Note: the PDK is modified. The flow below ran on ASAP7 with modified .lib files, in which the cells' delays, pin capacitances and power were randomly rescaled. The results are therefore not those of the original ASAP7. The other PDK files (.lef, .gds, wire RC) are unchanged.

===== config.mk =====
export PLATFORM = asap7
export DESIGN_NAME = soc_reset_sequencer_flat
export DESIGN_NICKNAME = d
export VERILOG_FILES = /design/src/rtl/soc_reset_sequencer_if.sv /design/src/rtl/soc_reset_sequencer.sv /design/src/flat_wrapper.sv
export SDC_FILE = /design/constraint.sdc
export NUM_CORES = 1
export LEC_CHECK = 0
export ABC_AREA = 1
export BUFFER_PORTS_ARGS = -buffer_cell BUFx2_ASAP7_75t_R
export CAP_MARGIN = 10
export CELL_PAD_IN_SITES_DETAIL_PLACEMENT = 1
export CELL_PAD_IN_SITES_GLOBAL_PLACEMENT = 1
export CORE_ASPECT_RATIO = 0.75
export CORE_UTILIZATION = 35
export CORNER = WC
export DETAILED_ROUTE_END_ITERATION = 7
export PLACE_DENSITY_LB_ADDON = 0.1
export SLEW_MARGIN = 15
export SYNTH_ARGS = -nofsm -noshare
export SYNTH_HDL_FRONTEND = slang
export SYNTH_SLANG_ARGS = --single-unit
export WC_NLDM_LIB_FILES = /design/modified/asap7sc7p5t_AO_RVT_SS_nldm_211120.lib /design/modified/asap7sc7p5t_INVBUF_RVT_SS_nldm_220122.lib /design/modified/asap7sc7p5t_OA_RVT_SS_nldm_211120.lib /design/modified/asap7sc7p5t_SIMPLE_RVT_SS_nldm_211120.lib /design/modified/asap7sc7p5t_SEQ_RVT_SS_nldm_220123.lib

===== constraint.sdc =====
# times in ps, capacitances in fF
create_clock -name clock -period 531 [get_ports clock]
set_input_delay 79.65 -clock clock [delete_from_list [all_inputs] [get_ports clock]]
set_output_delay 79.65 -clock clock [all_outputs]
set_load 2 [all_outputs]

===== src/rtl/soc_reset_sequencer_if.sv =====
// Board-side signals of the SoC reset sequencer: PLL/button inputs, reset, tick and debug status.
interface soc_reset_sequencer_if;
  logic       pll_locked;
  logic       btn_reset_n;
  logic       soc_reset;
  logic       tick;
  logic [1:0] state_o;
  logic [1:0] reset_cause;
  logic [7:0] reset_count;

  modport master (
    output pll_locked, btn_reset_n,
    input  soc_reset, tick, state_o, reset_cause, reset_count
  );

  modport slave (
    input  pll_locked, btn_reset_n,
    output soc_reset, tick, state_o, reset_cause, reset_count
  );
endinterface


===== src/rtl/soc_reset_sequencer.sv =====
// Holds the SoC in reset until PLL lock plus a hold time, re-enters reset on lock loss or a
// debounced button press, and provides a slow enable tick plus reset cause/count for debug.
module soc_reset_sequencer #(
  parameter int unsigned SYNC_STAGES     = 2,
  parameter int unsigned HOLD_CYCLES     = 1024,
  parameter int unsigned DEBOUNCE_CYCLES = 16,
  parameter int unsigned TICK_DIV        = 512
) (
  input logic                  clock,
  input logic                  reset_n,
  soc_reset_sequencer_if.slave seq
);

  localparam int unsigned HoldW = (HOLD_CYCLES > 1) ? $clog2(HOLD_CYCLES) : 1;
  localparam int unsigned DbW   = (DEBOUNCE_CYCLES > 1) ? $clog2(DEBOUNCE_CYCLES) : 1;
  localparam int unsigned TickW = (TICK_DIV > 1) ? $clog2(TICK_DIV) : 1;

  localparam logic [1:0] StWaitLock = 2'b00;
  localparam logic [1:0] StHold     = 2'b01;
  localparam logic [1:0] StRun      = 2'b10;
  localparam logic [1:0] StBtnWait  = 2'b11;

  localparam logic [1:0] CausePowerOn  = 2'b00;
  localparam logic [1:0] CauseLockLoss = 2'b01;
  localparam logic [1:0] CauseButton   = 2'b10;

  logic [SYNC_STAGES-1:0] lock_sync_q, btn_sync_q;
  logic                   lock_s, btn_s;

  logic           btn_db_q, btn_db_d;
  logic [DbW-1:0] db_cnt_q, db_cnt_d;

  logic [1:0]       state_q, state_d;
  logic [HoldW-1:0] hold_cnt_q, hold_cnt_d;
  logic [TickW-1:0] tick_cnt_q, tick_cnt_d;
  logic [1:0]       cause_q, cause_d;
  logic [7:0]       count_q, count_d;
  logic             soc_reset_q, soc_reset_d;
  logic             tick_q, tick_d;
  logic             run_stay;

  // Button sync resets to released so a power-on never looks like a press.
  always_ff @(posedge clock or negedge reset_n) begin
    if (!reset_n) begin
      lock_sync_q <= '0;
      btn_sync_q  <= '1;
    end else begin
      lock_sync_q <= {lock_sync_q[SYNC_STAGES-2:0], seq.pll_locked};
      btn_sync_q  <= {btn_sync_q[SYNC_STAGES-2:0], seq.btn_reset_n};
    end
  end

  assign lock_s = lock_sync_q[SYNC_STAGES-1];
  assign btn_s  = btn_sync_q[SYNC_STAGES-1];

  always_comb begin
    btn_db_d = btn_db_q;
    db_cnt_d = '0;
    if (btn_s != btn_db_q) begin
      if (db_cnt_q == DbW'(DEBOUNCE_CYCLES - 1)) begin
        btn_db_d = btn_s;
      end else begin
        db_cnt_d = db_cnt_q + DbW'(1);
      end
    end
  end

  always_comb begin
    state_d    = state_q;
    hold_cnt_d = '0;
    cause_d    = cause_q;
    count_d    = count_q;
    unique case (state_q)
      StWaitLock: begin
        if (lock_s) state_d = StHold;
      end
      StHold: begin
        if (!lock_s) begin
          state_d = StWaitLock;
          cause_d = CauseLockLoss;
        end else if (!btn_db_q) begin
          state_d = StBtnWait;
          cause_d = CauseButton;
        end else if (hold_cnt_q == HoldW'(HOLD_CYCLES - 1)) begin
          state_d = StRun;
        end else begin
          hold_cnt_d = hold_cnt_q + HoldW'(1);
        end
      end
      StRun: begin
        if (!lock_s) begin
          state_d = StWaitLock;
          cause_d = CauseLockLoss;
        end else if (!btn_db_q) begin
          state_d = StBtnWait;
          cause_d = CauseButton;
        end
        if (state_d != StRun && count_q != 8'hff) count_d = count_q + 8'd1;
      end
      StBtnWait: begin
        if (btn_db_q) state_d = StWaitLock;
      end
      default: state_d = StWaitLock;
    endcase
  end

  // Tick only while RUN persists, so an exit edge never emits a stray pulse.
  assign run_stay = (state_q == StRun) && (state_d == StRun);

  always_comb begin
    tick_cnt_d = '0;
    tick_d     = 1'b0;
    if (run_stay) begin
      if (tick_cnt_q == TickW'(TICK_DIV - 1)) begin
        tick_d = 1'b1;
      end else begin
        tick_cnt_d = tick_cnt_q + TickW'(1);
      end
    end
  end

  assign soc_reset_d = (state_d != StRun);

  always_ff @(posedge clock or negedge reset_n) begin
    if (!reset_n) begin
      btn_db_q    <= 1'b1;
      db_cnt_q    <= '0;
      state_q     <= StWaitLock;
      hold_cnt_q  <= '0;
      tick_cnt_q  <= '0;
      cause_q     <= CausePowerOn;
      count_q     <= '0;
      soc_reset_q <= 1'b1;
      tick_q      <= 1'b0;
    end else begin
      btn_db_q    <= btn_db_d;
      db_cnt_q    <= db_cnt_d;
      state_q     <= state_d;
      hold_cnt_q  <= hold_cnt_d;
      tick_cnt_q  <= tick_cnt_d;
      cause_q     <= cause_d;
      count_q     <= count_d;
      soc_reset_q <= soc_reset_d;
      tick_q      <= tick_d;
    end
  end

  assign seq.soc_reset   = soc_reset_q;
  assign seq.tick        = tick_q;
  assign seq.state_o     = state_q;
  assign seq.reset_cause = cause_q;
  assign seq.reset_count = count_q;

endmodule


===== src/flat_wrapper.sv =====
// flat-port wrapper written by rule: the top's interface ports become plain ports
module soc_reset_sequencer_flat 
#(
  parameter int unsigned SYNC_STAGES     = 2,
  parameter int unsigned HOLD_CYCLES     = 1024,
  parameter int unsigned DEBOUNCE_CYCLES = 16,
  parameter int unsigned TICK_DIV        = 512
)
  (clock, reset_n, seq_pll_locked, seq_btn_reset_n, seq_soc_reset, seq_tick, seq_state_o, seq_reset_cause, seq_reset_count);
  soc_reset_sequencer_if seq_i ();
  input logic clock;
  input logic reset_n;
  input wire logic [$bits(seq_i.pll_locked)-1:0] seq_pll_locked;
  input wire logic [$bits(seq_i.btn_reset_n)-1:0] seq_btn_reset_n;
  output wire logic [$bits(seq_i.soc_reset)-1:0] seq_soc_reset;
  output wire logic [$bits(seq_i.tick)-1:0] seq_tick;
  output wire logic [$bits(seq_i.state_o)-1:0] seq_state_o;
  output wire logic [$bits(seq_i.reset_cause)-1:0] seq_reset_cause;
  output wire logic [$bits(seq_i.reset_count)-1:0] seq_reset_count;
  assign seq_i.pll_locked = seq_pll_locked;
  assign seq_i.btn_reset_n = seq_btn_reset_n;
  assign seq_soc_reset = seq_i.soc_reset;
  assign seq_tick = seq_i.tick;
  assign seq_state_o = seq_i.state_o;
  assign seq_reset_cause = seq_i.reset_cause;
  assign seq_reset_count = seq_i.reset_count;
  soc_reset_sequencer #(.SYNC_STAGES(SYNC_STAGES), .HOLD_CYCLES(HOLD_CYCLES), .DEBOUNCE_CYCLES(DEBOUNCE_CYCLES), .TICK_DIV(TICK_DIV)) u_core (.clock(clock), .reset_n(reset_n), .seq(seq_i));
endmodule

===== asap7_excerpts/config.mk =====
# From asap7/config.mk (excerpt)
# A value set with ?= is a default, which the design's own settings replace.
export DONT_USE_CELLS          = *x1p*_ASAP7* *xp*_ASAP7*
export DONT_USE_CELLS          += SDF* ICG*
export IO_PLACER_H             ?= M4
export IO_PLACER_V             ?= M5
export MIN_ROUTING_LAYER       ?= M2
export MIN_CLK_ROUTING_LAYER   ?= M4
export MAX_ROUTING_LAYER       ?= M7

===== asap7_excerpts/tech.lef =====
# From asap7/lef/asap7_tech_1x_201209.lef (excerpt)
LAYER M1
  TYPE ROUTING ;
  DIRECTION VERTICAL ;
  PITCH 0.036 ;
  WIDTH 0.018 ;
END M1
LAYER M2
  TYPE ROUTING ;
  DIRECTION HORIZONTAL ;
  WIDTH 0.018 ;
  PITCH 0.045 0.036 ;
END M2
LAYER M3
  TYPE ROUTING ;
  DIRECTION VERTICAL ;
  PITCH 0.036 ;
  WIDTH 0.018 ;
END M3
LAYER M4
  TYPE ROUTING ;
  DIRECTION HORIZONTAL ;
  PITCH 0.048 ;
  WIDTH 0.024 ;
END M4
LAYER M5
  TYPE ROUTING ;
  DIRECTION VERTICAL ;
  PITCH 0.048 ;
  WIDTH 0.024 ;
END M5
LAYER M6
  TYPE ROUTING ;
  DIRECTION HORIZONTAL ;
  PITCH 0.064 ;
  WIDTH 0.032 ;
END M6
LAYER M7
  TYPE ROUTING ;
  DIRECTION VERTICAL ;
  PITCH 0.064 ;
  WIDTH 0.032 ;
  TYPE ROUTING ;
  DIRECTION VERTICAL ;
END M7
# From asap7/lef/asap7sc7p5t_28_R_1x_220121a.lef (excerpt)
SITE asap7sc7p5t
  CLASS CORE ;
  SIZE 0.054 BY 0.270 ;
END asap7sc7p5t

===== asap7_excerpts/setRC.tcl =====
# From asap7/setRC.tcl (excerpt)
# kohm/um and fF/um, for estimates until the routed wires are extracted.
set_layer_rc -layer M2 -resistance 4.62311E-02 -capacitance 1.84542E-01
set_layer_rc -layer M3 -resistance 3.63251E-02 -capacitance 1.53955E-01
set_layer_rc -layer M4 -resistance 2.03083E-02 -capacitance 1.89434E-01
set_layer_rc -layer M5 -resistance 1.93005E-02 -capacitance 1.71593E-01
set_layer_rc -layer M6 -resistance 1.18619E-02 -capacitance 1.76146E-01
set_layer_rc -layer M7 -resistance 1.25311E-02 -capacitance 1.47030E-01
set_wire_rc -signal -resistance 3.23151E-02 -capacitance 1.73323E-01
set_wire_rc -clock -resistance 5.13971E-02 -capacitance 1.44549E-01

===== asap7_excerpts/modified/cells.lib =====
/* Modified .lib (not the original ASAP7 values) */
/* Excerpt of the modified library that the flow read. It holds, for a selection of cell families,
   the type with the most instances after synthesis of the first run. It also covers part of the
   worst setup path after layout of the first run. Some of that path's arcs have their delay table,
   with only the index points near the path's slews and loads. The other tables are samples, cut to
   their first index points. Units and nominal conditions, the same in each file, are given once.
   Other cells, attributes and tables are omitted. */
/* /design/modified/asap7sc7p5t_AO_RVT_SS_nldm_211120.lib (modified) */
library (asap7sc7p5t_AO_RVT_SS_nldm_211120) {
  delay_model : table_lookup;
  capacitive_load_unit (1,ff);
  leakage_power_unit : "1pW";
  time_unit : "1ps";
  voltage_unit : "1V";
  nom_voltage : 0.63;
  lu_table_template (delay_template_7x7_x1) {
    variable_1 : input_net_transition;
    variable_2 : total_output_net_capacitance;
  }
  cell (AO21x1_ASAP7_75t_R) {
    area : 0.08748;
    leakage_power () {
      value : 1643.44;
    }
    pin (Y) {
      direction : output;
      function : "(A1 * A2) + (B)";
      max_capacitance : 46.08;
      timing () {
        related_pin : "A1";
        timing_sense : positive_unate;
        timing_type : combinational;
        cell_rise (delay_template_7x7_x1) {
          index_1 ("5, 10");
          index_2 ("0.72, 1.44, 2.88");
          values ( \
            "21.8321, 26.4778, 35.037", \
            "22.9493, 27.5977, 36.1557" \
          );
        }
      }
    }
    pin (A1) {
      direction : input;
      capacitance : 0.612262;
      rise_capacitance : 0.612262;
      fall_capacitance : 0.603401;
    }
    pin (A2) {
      direction : input;
      capacitance : 0.62862;
      rise_capacitance : 0.628337;
      fall_capacitance : 0.62862;
    }
    pin (B) {
      direction : input;
      capacitance : 0.629678;
      rise_capacitance : 0.625156;
      fall_capacitance : 0.629678;
    }
  }
}
/* /design/modified/asap7sc7p5t_INVBUF_RVT_SS_nldm_220122.lib (modified) */
library (asap7sc7p5t_INVBUF_RVT_SS_nldm_211120) {
  lu_table_template (delay_template_7x7_x1) {
    variable_1 : input_net_transition;
    variable_2 : total_output_net_capacitance;
  }
  power_lut_template (power_template_7x7_x1) {
    variable_1 : input_transition_time;
    variable_2 : total_output_net_capacitance;
  }
  cell (BUFx3_ASAP7_75t_R) {
    area : 0.08748;
    leakage_power () {
      value : 2800.56;
    }
    pin (Y) {
      direction : output;
      function : "A";
      max_capacitance : 92.16;
      timing () {
        related_pin : "A";
        timing_sense : positive_unate;
        timing_type : combinational;
        cell_rise (delay_template_7x7_x1) {
          index_1 ("5, 10, 20");
          index_2 ("1.44, 2.88, 5.76");
          values ( \
            "12.5351, 14.7246, 18.6055", \
            "13.5632, 15.7433, 19.6317", \
            "15.743, 17.9087, 21.7917" \
          );
        }
      }
    }
    pin (A) {
      direction : input;
      capacitance : 0.528936;
      rise_capacitance : 0.52889;
      fall_capacitance : 0.528936;
    }
  }
  cell (INVx1_ASAP7_75t_R) {
    area : 0.04374;
    leakage_power () {
      value : 1258.74;
    }
    pin (Y) {
      direction : output;
      function : "!A";
      max_capacitance : 46.08;
      timing () {
        related_pin : "A";
        timing_sense : negative_unate;
        timing_type : combinational;
        cell_rise (delay_template_7x7_x1) {
          index_1 ("5, 10, 20");
          index_2 ("0.72, 1.44");
          values ( \
            "9.24051, 13.5997", \
            "10.8861, 15.2753", \
            "14.1453, 18.6268" \
          );
        }
      }
      internal_power () {
        related_pin : "A";
        rise_power (power_template_7x7_x1) {
          index_1 ("5, 10, 20");
          index_2 ("0.72, 1.44, 2.88");
          values ( \
            "0.146694, 0.148959, 0.150568", \
            "0.142501, 0.145728, 0.147626", \
            "0.137696, 0.139927, 0.142305" \
          );
        }
      }
    }
    pin (A) {
      direction : input;
      capacitance : 0.752396;
      rise_capacitance : 0.752396;
      fall_capacitance : 0.751546;
    }
  }
}
/* /design/modified/asap7sc7p5t_OA_RVT_SS_nldm_211120.lib (modified) */
library (asap7sc7p5t_OA_RVT_SS_nldm_211120) {
  lu_table_template (delay_template_7x7_x1) {
    variable_1 : input_net_transition;
    variable_2 : total_output_net_capacitance;
  }
  cell (OA21x2_ASAP7_75t_R) {
    area : 0.10206;
    leakage_power () {
      value : 4292.57;
    }
    pin (Y) {
      direction : output;
      function : "(A1 * B) + (A2 * B)";
      max_capacitance : 92.16;
      timing () {
        related_pin : "A1";
        timing_sense : positive_unate;
        timing_type : combinational;
        cell_rise (delay_template_7x7_x1) {
          index_1 ("5, 10, 20");
          index_2 ("1.44, 2.88");
          values ( \
            "19.9302, 23.7597", \
            "20.9407, 24.7755", \
            "23.2193, 27.0357" \
          );
        }
      }
    }
    pin (A1) {
      direction : input;
      capacitance : 0.682297;
      rise_capacitance : 0.67608;
      fall_capacitance : 0.682297;
    }
    pin (A2) {
      direction : input;
      capacitance : 0.722089;
      rise_capacitance : 0.722089;
      fall_capacitance : 0.721053;
    }
    pin (B) {
      direction : input;
      capacitance : 0.707039;
      rise_capacitance : 0.707039;
      fall_capacitance : 0.698978;
    }
  }
}
/* /design/modified/asap7sc7p5t_SIMPLE_RVT_SS_nldm_211120.lib (modified) */
library (asap7sc7p5t_SIMPLE_RVT_SS_nldm_211120) {
  lu_table_template (delay_template_7x7_x1) {
    variable_1 : input_net_transition;
    variable_2 : total_output_net_capacitance;
  }
  power_lut_template (power_template_7x7_x1) {
    variable_1 : input_transition_time;
    variable_2 : total_output_net_capacitance;
  }
  cell (AND3x1_ASAP7_75t_R) {
    area : 0.08748;
    leakage_power () {
      value : 2804.51;
    }
    pin (Y) {
      direction : output;
      function : "(A * B * C)";
      max_capacitance : 46.08;
    }
    pin (A) {
      direction : input;
      capacitance : 0.713268;
      rise_capacitance : 0.71116;
      fall_capacitance : 0.713268;
    }
    pin (B) {
      direction : input;
      capacitance : 0.664473;
      rise_capacitance : 0.664473;
      fall_capacitance : 0.652579;
    }
    pin (C) {
      direction : input;
      capacitance : 0.663446;
      rise_capacitance : 0.663446;
      fall_capacitance : 0.649254;
    }
  }
  cell (AND3x2_ASAP7_75t_R) {
    area : 0.10206;
    pin (Y) {
      direction : output;
      function : "(A * B * C)";
      max_capacitance : 92.16;
      timing () {
        related_pin : "A";
        timing_sense : positive_unate;
        timing_type : combinational;
        cell_rise (delay_template_7x7_x1) {
          index_1 ("20, 40");
          index_2 ("1.44, 2.88");
          values ( \
            "31.6404, 36.4736", \
            "36.27, 41.0935" \
          );
        }
      }
    }
    pin (A) {
      direction : input;
      capacitance : 0.712488;
      rise_capacitance : 0.712265;
      fall_capacitance : 0.712488;
    }
    pin (B) {
      direction : input;
      capacitance : 0.662327;
      rise_capacitance : 0.662327;
      fall_capacitance : 0.649952;
    }
    pin (C) {
      direction : input;
      capacitance : 0.704889;
      rise_capacitance : 0.704889;
      fall_capacitance : 0.691125;
    }
  }
  cell (AND3x4_ASAP7_75t_R) {
    area : 0.20412;
    pin (Y) {
      direction : output;
      function : "(A * B * C)";
      max_capacitance : 184.32;
      timing () {
        related_pin : "A";
        timing_sense : positive_unate;
        timing_type : combinational;
        cell_rise (delay_template_7x7_x1) {
          index_1 ("20, 40, 80");
          index_2 ("2.88, 5.76, 11.52");
          values ( \
            "29.7148, 34.5084, 42.5276", \
            "34.2964, 39.1131, 47.2153", \
            "41.6295, 46.4609, 54.6176" \
          );
        }
      }
    }
    pin (A) {
      direction : input;
      capacitance : 1.20855;
      rise_capacitance : 1.20794;
      fall_capacitance : 1.20855;
    }
    pin (B) {
      direction : input;
      capacitance : 1.15393;
      rise_capacitance : 1.15393;
      fall_capacitance : 1.11117;
    }
    pin (C) {
      direction : input;
      capacitance : 1.19535;
      rise_capacitance : 1.19535;
      fall_capacitance : 1.14991;
    }
  }
  cell (NAND2x1_ASAP7_75t_R) {
    area : 0.08748;
    leakage_power () {
      value : 1519.65;
    }
    pin (Y) {
      direction : output;
      function : "(!A) + (!B)";
      max_capacitance : 46.08;
      timing () {
        related_pin : "B";
        timing_sense : negative_unate;
        timing_type : combinational;
        cell_fall (delay_template_7x7_x1) {
          index_1 ("20, 40");
          index_2 ("1.44, 2.88");
          values ( \
            "14.0302, 19.1749", \
            "18.3549, 24.7794" \
          );
        }
      }
      internal_power () {
        related_pin : "B";
        rise_power (power_template_7x7_x1) {
          index_1 ("5, 10, 20");
          index_2 ("0.72, 1.44");
          values ( \
            "0.164124, 0.169258", \
            "0.157384, 0.163811", \
            "0.152149, 0.155616" \
          );
        }
      }
    }
    pin (A) {
      direction : input;
      capacitance : 0.924899;
      rise_capacitance : 0.924899;
      fall_capacitance : 0.89242;
    }
    pin (B) {
      direction : input;
      capacitance : 0.924444;
      rise_capacitance : 0.924352;
      fall_capacitance : 0.924444;
    }
  }
  cell (NOR2x1_ASAP7_75t_R) {
    area : 0.08748;
    leakage_power () {
      value : 1528.36;
    }
    pin (Y) {
      direction : output;
      function : "(!A * !B)";
      max_capacitance : 46.08;
    }
    pin (A) {
      direction : input;
      capacitance : 1.11884;
      rise_capacitance : 1.08658;
      fall_capacitance : 1.11884;
    }
    pin (B) {
      direction : input;
      capacitance : 1.13723;
      rise_capacitance : 1.13723;
      fall_capacitance : 1.13518;
    }
  }
  cell (NOR2x2_ASAP7_75t_R) {
    area : 0.1458;
    pin (Y) {
      direction : output;
      function : "(!A * !B)";
      max_capacitance : 92.16;
      timing () {
        related_pin : "A";
        timing_sense : negative_unate;
        timing_type : combinational;
        cell_rise (delay_template_7x7_x1) {
          index_1 ("40, 80");
          index_2 ("1.44, 2.88, 5.76");
          values ( \
            "18.2019, 22.8452, 31.0427", \
            "21.9599, 27.865, 37.8158" \
          );
        }
      }
    }
    pin (A) {
      direction : input;
      capacitance : 2.15405;
      rise_capacitance : 2.09266;
      fall_capacitance : 2.15405;
    }
    pin (B) {
      direction : input;
      capacitance : 2.29339;
      rise_capacitance : 2.29339;
      fall_capacitance : 2.29039;
    }
  }
  cell (OR3x1_ASAP7_75t_R) {
    area : 0.08748;
    leakage_power () {
      value : 1814.63;
    }
    pin (Y) {
      direction : output;
      function : "(A) + (B) + (C)";
      max_capacitance : 46.08;
      timing () {
        related_pin : "A";
        timing_sense : positive_unate;
        timing_type : combinational;
        cell_rise (delay_template_7x7_x1) {
          index_1 ("5, 10");
          index_2 ("0.72, 1.44");
          values ( \
            "19.8283, 24.8515", \
            "21.6259, 26.6738" \
          );
        }
      }
    }
    pin (A) {
      direction : input;
      capacitance : 0.598605;
      rise_capacitance : 0.598605;
      fall_capacitance : 0.597799;
    }
    pin (B) {
      direction : input;
      capacitance : 0.556884;
      rise_capacitance : 0.549697;
      fall_capacitance : 0.556884;
    }
    pin (C) {
      direction : input;
      capacitance : 0.557452;
      rise_capacitance : 0.547714;
      fall_capacitance : 0.557452;
    }
  }
  cell (TIEHIx1_ASAP7_75t_R) {
    area : 0.04374;
    leakage_power () {
      value : 1.57993;
    }
    pin (H) {
      direction : output;
      function : "1";
    }
  }
  cell (XOR2x2_ASAP7_75t_R) {
    area : 0.16038;
    leakage_power () {
      value : 4443.57;
    }
    pin (Y) {
      direction : output;
      function : "(A * !B) + (!A * B)";
      max_capacitance : 92.16;
      timing () {
        related_pin : "A";
        timing_sense : positive_unate;
        timing_type : combinational;
        when : "!B";
        cell_rise (delay_template_7x7_x1) {
          index_1 ("5, 10");
          index_2 ("1.44, 2.88");
          values ( \
            "24.2974, 28.7884", \
            "25.3688, 29.8502" \
          );
        }
      }
    }
    pin (A) {
      direction : input;
      capacitance : 0.991288;
      rise_capacitance : 0.916703;
      fall_capacitance : 0.991288;
    }
    pin (B) {
      direction : input;
      capacitance : 1.05435;
      rise_capacitance : 1.05435;
      fall_capacitance : 1.04499;
    }
  }
}
/* /design/modified/asap7sc7p5t_SEQ_RVT_SS_nldm_220123.lib (modified) */
library (asap7sc7p5t_SEQ_RVT_SS_nldm_220123) {
  lu_table_template (delay_template_7x7) {
    variable_1 : input_net_transition;
    variable_2 : total_output_net_capacitance;
  }
  power_lut_template (passive_power_template_7x1) {
    variable_1 : input_transition_time;
  }
  cell (DFFASRHQNx1_ASAP7_75t_R) {
    area : 0.37908;
    leakage_power () {
      value : 6567.2;
    }
    pin (QN) {
      direction : output;
      function : "IQN";
      max_capacitance : 46.08;
      timing () {
        related_pin : "CLK";
        timing_sense : non_unate;
        timing_type : rising_edge;
        cell_fall (delay_template_7x7) {
          index_1 ("20, 40, 80");
          index_2 ("5.76, 11.52");
          values ( \
            "98.7833, 123.622", \
            "104.027, 128.892", \
            "112.444, 137.312" \
          );
        }
      }
    }
    pin (CLK) {
      direction : input;
      capacitance : 0.538138;
      rise_capacitance : 0.538138;
      fall_capacitance : 0.537411;
      internal_power () {
        when : "(!D * !RESETN * !SETN * !QN)";
        rise_power (passive_power_template_7x1) {
          index_1 ("5, 10");
          values ( \
            "0.210145, 0.208589" \
          );
        }
      }
    }
    pin (D) {
      direction : input;
      capacitance : 0.654486;
      rise_capacitance : 0.654486;
      fall_capacitance : 0.646899;
    }
    pin (RESETN) {
      direction : input;
      capacitance : 0.872991;
      rise_capacitance : 0.872991;
      fall_capacitance : 0.869322;
    }
    pin (SETN) {
      direction : input;
      capacitance : 1.27275;
      rise_capacitance : 1.27275;
      fall_capacitance : 1.27212;
    }
    ff (IQN,IQNN) {
      clear : "!SETN";
      clocked_on : "CLK";
      next_state : "!D";
      preset : "!RESETN";
    }
  }
}

The following results are with the modified .lib, not the original.
Use of the excerpt's cells after synthesis of the first run

Instances and area:

| library cell                  | count | total area (sq um) |
|---|---|---|
| DFFASRHQNx1                   | 42    | 15.921 |
| INVx1                         | 36    | 1.575 |
| NAND2x1                       | 23    | 2.012 |
| AND3x1                        | 18    | 1.575 |
| NOR2x1                        | 16    | 1.400 |
| AO21x1                        | 8     | 0.700 |
| OA21x2                        | 6     | 0.612 |
| XOR2x2                        | 5     | 0.802 |
| NOR2x2                        | 5     | 0.729 |
| AND3x4                        | 2     | 0.408 |
| AND3x2                        | 1     | 0.102 |
| BUFx3                         | 1     | 0.087 |
| OR3x1                         | 1     | 0.087 |
| TIEHIx1                       | 1     | 0.044 |
| types not in the excerpt (11) | 37    | 4.636 |
| total                         | 202   | 30.691 |

Worst setup path after layout of the first run, arc by arc

Extracted parasitics: loads include the wires, and delays are computed at the effective capacitance, not at the whole load.

Path type: register to register
Launch clock arrival: 45.8 ps

Arcs:

| library cell | pins      | transitions  | wire delay to the input (ps) | input slew (ps) | fanout | load capacitance (fF) | arc delay (ps) | arrival at the output (ps) |
|---|---|---|---|---|---|---|---|---|
| DFFASRHQNx1  | CLK to QN | rise to fall | 0.0                          | 24.8            | 4      | 6.00                  | 100.9          | 146.7 |
| NOR2x2       | A to Y    | fall to rise | 0.4                          | 69.1            | 3      | 2.29                  | 24.2           | 171.2 |
| AND3x2       | A to Y    | rise to rise | 0.2                          | 29.9            | 3      | 2.60                  | 37.8           | 209.2 |
| AND3x4       | A to Y    | rise to rise | 0.2                          | 22.6            | 3      | 4.24                  | 32.5           | 241.8 |
| NAND2x2      | B to Y    | rise to fall | 0.2                          | 20.2            | 5      | 7.51                  | 22.2           | 264.3 |
| NAND2x2      | B to Y    | fall to rise | 0.6                          | 35.8            | 2      | 2.77                  | 22.3           | 287.2 |
| NAND2x1      | B to Y    | rise to fall | 0.2                          | 25.1            | 1      | 2.06                  | 17.4           | 304.8 |
| NAND2x2      | B to Y    | fall to rise | 0.2                          | 22.1            | 1      | 0.74                  | 12.9           | 317.8 |

Arrival: 317.9 ps
Required time: 554.5 ps
Setup slack: 236.6 ps

The following results are with the modified .lib, not the original.
==> flow_summary.toml, run 1 <==
[cts]
clock-sinks = 42
ctsHoldBuffers = 0
h-tree-depth = 2
cts_buffer_depth = 2
cts_root_buf = "BUFx4"
cts-resized-gates = 0
cts_tree = "built"
cts.clk_slew.worst_paths_ps = 25
numCtsBuffers = 5
cts_setup_buffers = 0
insertion_delay_ps = 47

[die]
die_w_um = 12.8
rows = 29
core_sq_um = 84.1
die_y_um = 10.1
io_pins = 18
start_util = 0.365
dieArea_sq_um = 130

[worst_setup_path]
worstPathArrival_ps = 318
worstSetupEndpointType = "flip-flop"
startpoint = "u_core.seq.reset_count[0]$_DFFE_PN0P_"
cp-endpoint = "u_core.seq.reset_count[1]$_DFFE_PN0P_"
criticalPathCategory = "reg -> reg"
worstRegToRegCells = 7
reg2reg_from = "u_core.seq.reset_count[0]$_DFFE_PN0P_"
r2r_end = "u_core.seq.reset_count[1]$_DFFE_PN0P_"
worstPathRequired_ps = 555
critPathLaunchType = "flip-flop"
worst-r2r-setup-slack_ps = 237
worstPathMaxFanout = 5

[grt]
gr-total-overflow = 0
grt_max_degree = 43
grt_pass1_vias = 1731
grt_pass1_wl_um = 785
grtUsageTotal = 0.0477

[layout]
fin_cells = 325
final_util = 0.430
seq_area_sq_um = 15.9
nets = 270
fill_cells = 523
diodes = 0
drive_gt1_frac = 0.247
area_delta_synth_final_pct = 17.9
multi_input_area_sq_um = 12.7

[synthesis]
synth_seq_cells = 42
synth.distinct_cells = 25
ys_top_cells_by_area = "DFFASRHQNx1, NAND2x1, AND3x1"
synth-main-ff-cell = "DFFASRHQNx1"
ys_seq_area_frac = 0.519
synth_common_cells = "DFFASRHQNx1, INVx1, NAND2x1"
async_flop_share = 1.00
synth_top_cell_area_share = 0.519
ys.warnings.count = 1
synth_largest_area_cell = "DFFASRHQNx1"
yosysMostFrequentCell = "DFFASRHQNx1"
synth_area_per_cell_sq_um = 0.152
syn-cell-area_sq_um = 30.7
syn_inst = 202

[timing]
setup_viol = 0
fin_tns_setup_ps = 0
max_freq_mhz = 3400
min_period_over_period = 0.554
maxSlewHeadroom = 0.330
slew_viol_final = 0
rsz0062_at_grt = "no"
worstMarginPinSlew_ps = 214
min_period_ps = 294
fin_skew_ps = 4.03
hold_viol = 0

[detailed_routing]
drt-initial-drc-count = 40
ant_nets = 0
first_pass_iters = 2
num_vias = 1749
drc_errors = 0
wirelength_um = 449
vias_per_cell = 5.38
wl_per_cell_um = 1.38

[place]
gp_congestion = 0.497
io_buffer_count = 17
dp.cells = 317
dp_hpwl_um = 332

[worst_hold_path]
min_path_type = "in -> reg"

[pwr]
powerDensity_nw_per_um2 = 5550
irDropWorstVdd_v = 0.00280
p_leak_nw = 503

[run_status]
status = "complete, no violations"

[flow_run]
drv_cap = 0
==> metal layers <==
metal	wire, um	up-vias	track usage	part of all wire
M6	0	0	0	0
M7	0	-	0	0
M5	11	0	0.0135	0.024
M3	208	45	0.0908	0.46
M2	203	996	0.109	0.45
M4	26	15	0.0197	0.058
M1	-	693	-	-
==> placed cells by master, fill, tap and decap left out, types with 2 or more instances in the layout <==
cell type,instances
TIEHIx1,42
AND3x1,18
DFFASRHQNx1,42
OAI21x1,3
OA21x2,6
AO21x1,8
BUFx2,17
NAND2x2,5
NOR2x1,16
INVx4,3
NAND3x1,4
NAND2x1,23
XOR2x1,4
INVx1,36
NOR2x2,5
AND2x2,10
XOR2x2,5
BUFx4,5
AND2x4,2
AND3x4,2
NOR3x1,3
==> cells by family after synthesis <==
logic type,synth area share
other,0.00143
AOI/OAI and AO/OA,0.0580
and+or+nand+nor,0.308
buffers and inverters,0.0651
xor gates and xnor gates,0.0489
DFF,0.519
==> metrics by stage <==
step           power, W  cell area, sq um  setup slack (ps)  hold slack (ps)
3_3_place_gp   0.000142              35.3               242             54.2
6_report       0.000201              36.2               237             26.9
2_1_floorplan  0.000125              32.5               250             47.1
5_1_grt        0.000209              36.2               227             23.6
3_5_place_dp   0.000143              35.3               238             55.1
4_1_cts        0.000204              36.2               235             26.4
==> registers in the layout (all words and copies together) (netlist names) <==
register / flops
u_core.seq.reset_cause: 2
u_core.seq.tick: 1
u_core.hold_cnt_q: 10
u_core.seq.soc_reset: 1
u_core.seq.state_o: 2
u_core.tick_cnt_q: 9
u_core.btn_db_q: 1
u_core.btn_sync_q: 2
u_core.db_cnt_q: 4
u_core.lock_sync_q: 2
u_core.seq.reset_count: 8
==> where the power goes <==
| part | switching (W) | internal (W) |
|---|---|---|
| logic | 0.0000332 | 0.0000339 |
| clock network | 0.0000268 | 0.0000336 |
| registers | 0.0000121 | 0.0000608 |
==> worst max-delay path, stage by stage, from the launching register on <==
cell	delay (ps)
DFFASRHQNx1	101
NOR2x2	24
AND3x2	38
AND3x4	32
NAND2x2	22
NAND2x2	22
NAND2x1	17
NAND2x2	13
==> area by class of cell <==
cell class / instances / share of cell area
clock buffers: 7 / 0.0222
clock inverters: 1 / 0.00161
inverters: 40 / 0.0528
multi-input cells: 118 / 0.352
flip-flops and latches: 42 / 0.440
well taps: 58 / 0.0467
tie cells: 42 / 0.0508
repair buffers: 17 / 0.0342
==> worst min path at each step <==
| stage | cells after the start | to | from | slack (ps) |
|---|---|---|---|---|
| after detailed placement | 1 | u_core.lock_sync_q[1]$_DFF_PN0_ | u_core.lock_sync_q[0]$_DFF_PN0_ | 55 |
| after global routing | 1 | u_core.btn_sync_q[0]$_DFF_PN1_ | seq_btn_reset_n | 24 |
| after CTS | 1 | u_core.lock_sync_q[0]$_DFF_PN0_ | seq_pll_locked | 26 |
| final | 1 | u_core.btn_sync_q[0]$_DFF_PN1_ | seq_btn_reset_n | 27 |
| after global placement | 1 | u_core.lock_sync_q[1]$_DFF_PN0_ | u_core.lock_sync_q[0]$_DFF_PN0_ | 54 |
| after floorplan | 0 | u_core.btn_db_q$_DFFE_PN1P_ | reset_n | 47 |
Power figures use the tool's default switching activity.
==> run 2, diff against run 1 <==
--- a/config.mk
+++ b/config.mk
@@ -5,7 +5,7 @@
 export SDC_FILE = /design/constraint.sdc
 export NUM_CORES = 1
 export LEC_CHECK = 0
-export ABC_AREA = 1
+export ABC_AREA = 0
 export BUFFER_PORTS_ARGS = -buffer_cell BUFx2_ASAP7_75t_R
 export CAP_MARGIN = 10
 export CELL_PAD_IN_SITES_DETAIL_PLACEMENT = 1
==> constraint.sdc (replaced) <==
# times in ps, capacitances in fF
create_clock -name clock -period 250 [get_ports clock]
set_input_delay 37.5 -clock clock [delete_from_list [all_inputs] [get_ports clock]]
set_output_delay 37.5 -clock clock [all_outputs]
set_load 2 [all_outputs]
The following results are with the modified .lib, not the original.
==> run 2 against run 1 <==
  * The run now ends with setup timing unresolved
  * Critical path depth is 3 lower
  * Worst hold slack worse by 24 ps
  * First-iteration DRC count shrank 63%
  * Clock skew grew 1.9 ps
  * Total power grew 100%
  * Clock power rose by 69%
  * Synthesized cell count decreased by 13%
  * Final cell count grew 12%
  * Largest cell class unchanged
  * Synthesized area decreased by 8.1%
  * Via count rose by 13%
  * Final area rose by 11%
==> flow_summary.toml, run 2 <==
[worst_setup_path]
worstRegToRegCells = 4
worstSetupEndpointType = "flip-flop"
worstPathRequired_ps = 273
worstPathArrival_ps = 371
r2r_end = "u_core.seq.state_o[1]$_DFF_PN0_"
critPathLaunchType = "flip-flop"
criticalPathCategory = "reg -> reg"
worst-r2r-setup-slack_ps = -98
worstPathMaxFanout = 2
reg2reg_from = "u_core.hold_cnt_q[3]$_DFF_PN0_"

[synthesis]
syn-cell-area_sq_um = 28.2
ys.warnings.count = 1
ys_top_cells_by_area = "DFFASRHQNx1, AND3x1, OAI21x1"
synth-compound-area-share = 0.0801
yosys.area_share.xor_xnor = 0.0569
syn_inst = 176
synth_area_per_cell_sq_um = 0.160
yosys.area_share.simple = 0.236
synth_comb_area_leader = "simple AND/OR/NAND/NOR gates"
synth_common_cells = "DFFASRHQNx1, INVx1, AND3x1"
async_flop_share = 1.00
synth_adder_area_share = 0
synth-main-ff-cell = "DFFASRHQNx1"
synth_top_cell_area_share = 0.565
synth_seq_cells = 42
ys_seq_area_frac = 0.565
yosysMostFrequentCell = "DFFASRHQNx1"
synth_largest_area_cell = "DFFASRHQNx1"
synth.distinct_cells = 24

[detailed_routing]
drt-initial-drc-count = 15
wirelength_um = 536
drc_errors = 0
vias_per_cell = 5.43
num_vias = 1978
wl_per_cell_um = 1.47
first_pass_iters = 3
ant_nets = 0

[grt]
grt_pass1_wl_um = 913
grtUsageTotal = 0.0573
grt_max_degree = 26
grt_pass1_vias = 2086
gr-total-overflow = 0

[pwr]
switching_share = 0.322
power_switching_w = 0.000132
irDropWorstVdd_v = 0.00389
pwr-share-comb = 0.415
internal_power_w = 0.000279
p_leak_nw = 628
powerDensity_nw_per_um2 = 10300
power_frac_clock = 0.249
seqPwrFrac = 0.336

[timing]
worstMarginPinSlew_ps = 87.7
min_period_over_period = 1.39
setup_viol = 22
maxSlewHeadroom = 0.726
fin_tns_setup_ps = -1029
setup_slack_ps = -97.7
min_period_ps = 348
max_freq_mhz = 2880
fin_skew_ps = 5.96
rsz0062_at_grt = "yes"
hold_viol = 0
slew_viol_final = 0

[die]
io_pins = 18
die_y_um = 9.77
rows = 28
start_util = 0.362
die_w_um = 12.4
core_sq_um = 78.0
dieArea_sq_um = 121

[run_status]
status = "finished, violations left"
failed_checks = "setup timing"

[layout]
area_delta_synth_final_pct = 42.2
top_register = "u_core.hold_cnt_q"
post-route-cell-area_sq_um = 40.1
final_cell_mix = "BUFx3, DFFASRHQNx1, TIEHIx1, BUFx2, INVx1"
diodes = 0
nets = 312
drive_gt1_frac = 0.448
largest_reg_flops = 10
final_common_cell = "BUFx3"
fill_cells = 537
final_util = 0.514

[worst_hold_path]
min_path_type = "in -> async"

[place]
gp_congestion = 0.530
dp_hpwl_um = 395
placed_cell_area_sq_um = 37.2
io_buffer_count = 17

[flow_run]
drv_cap = 0

[cts]
cts_buffer_depth = 2
h-tree-depth = 2
insertion_delay_ps = 47
cts_root_buf = "BUFx2"
numCtsBuffers = 5
clock-sinks = 42
cts.clk_slew.worst_paths_ps = 41
cts_tree = "built"
run 2: cell types whose count changed after synthesis, moves of 5 or more:
cell / delta
OAI21x1: +8
OR3x1: +12
NAND2x1: -10
AO21x1: -8
NAND2x2: -5
NOR2x2: -5
BUFx2: +10
NOR2x1: -12
INVx1: -17
OR4x1: +7
run 2: power by group through the flow:
stage,Combinational [W],Sequential (W),Clock (W)
finish,0.000171,0.000138,0.000102
global route,0.000178,0.000139,0.000109
CTS,0.000170,0.000139,0.000105
detailed placement,0.000167,0.000142,0
global placement,0.000165,0.000141,0
floorplan,0.0000984,0.000142,0
run 2: worst max path at each step:
stage,to,startpoint,cells past startpoint
2_1_floorplan,u_core.seq.state_o[1]$_DFF_PN0_,u_core.hold_cnt_q[0]$_DFF_PN0_,5
3_3_place_gp,u_core.seq.state_o[1]$_DFF_PN0_,u_core.hold_cnt_q[3]$_DFF_PN0_,4
3_5_place_dp,u_core.seq.state_o[1]$_DFF_PN0_,u_core.hold_cnt_q[3]$_DFF_PN0_,4
4_1_cts,u_core.seq.state_o[1]$_DFF_PN0_,u_core.hold_cnt_q[1]$_DFF_PN0_,4
5_1_grt,u_core.seq.state_o[1]$_DFF_PN0_,u_core.hold_cnt_q[3]$_DFF_PN0_,4
6_report,u_core.seq.state_o[1]$_DFF_PN0_,u_core.hold_cnt_q[3]$_DFF_PN0_,4
run 2: area by class of cell:
| class | instances | area, sq um | share of cell area |
|---|---|---|---|
| clock buffer | 6 | 0.569 | 0.0142 |
| clock inverter | 1 | 0.0729 | 0.00182 |
| inverter | 20 | 0.919 | 0.0229 |
| multi-input combinational | 102 | 10.6 | 0.265 |
| sequential | 42 | 15.9 | 0.397 |
| tap | 56 | 1.63 | 0.0407 |
| tie | 42 | 1.84 | 0.0458 |
| timing repair buffer | 95 | 8.51 | 0.212 |
run 2: kinds of logic after synthesis:
family                    count (synthesis)
AOI/OAI and AO/OA                        19
xor gates and xnor gates                 10
buffers and inverters                    31
DFF                                      42
other                                     1
and+or+nand+nor                          73
run 2: what timing repair did:
action,in CTS,in global routing
cloned,0,0
pin swaps,25,12
hold endpoints to repair,19,0
setup buffers,18,7
gates resized for setup,9,4
endpoints found under the setup margin,22,23
hold buffers,5,0
run 2: metrics by stage:
stage / hold slack (ps) / std cells / setup WS, ps / total power (W)
detailed placement: 38.0 / 335 / -91.8 / 0.000309
global placement: 37.9 / 335 / -89.7 / 0.000307
global route: 3.31 / 364 / -104 / 0.000426
CTS: 4.78 / 360 / -99.6 / 0.000413
finish: 3.17 / 364 / -97.7 / 0.000412
floorplan: 4.94 / 217 / -130 / 0.000241
run 2: metal layers:
metal	GRT usage	wire, um
M5	0.0149	14
M6	0	0
M7	0	0
M4	0.0194	25
M3	0.120	276
M2	0.124	219
run 2: worst max-delay path, stage by stage, from the launching register on:
cell	delay, ps
DFFASRHQNx1	77
OR5x1	83
OR5x2	80
OR5x1	68
NAND2x1	17
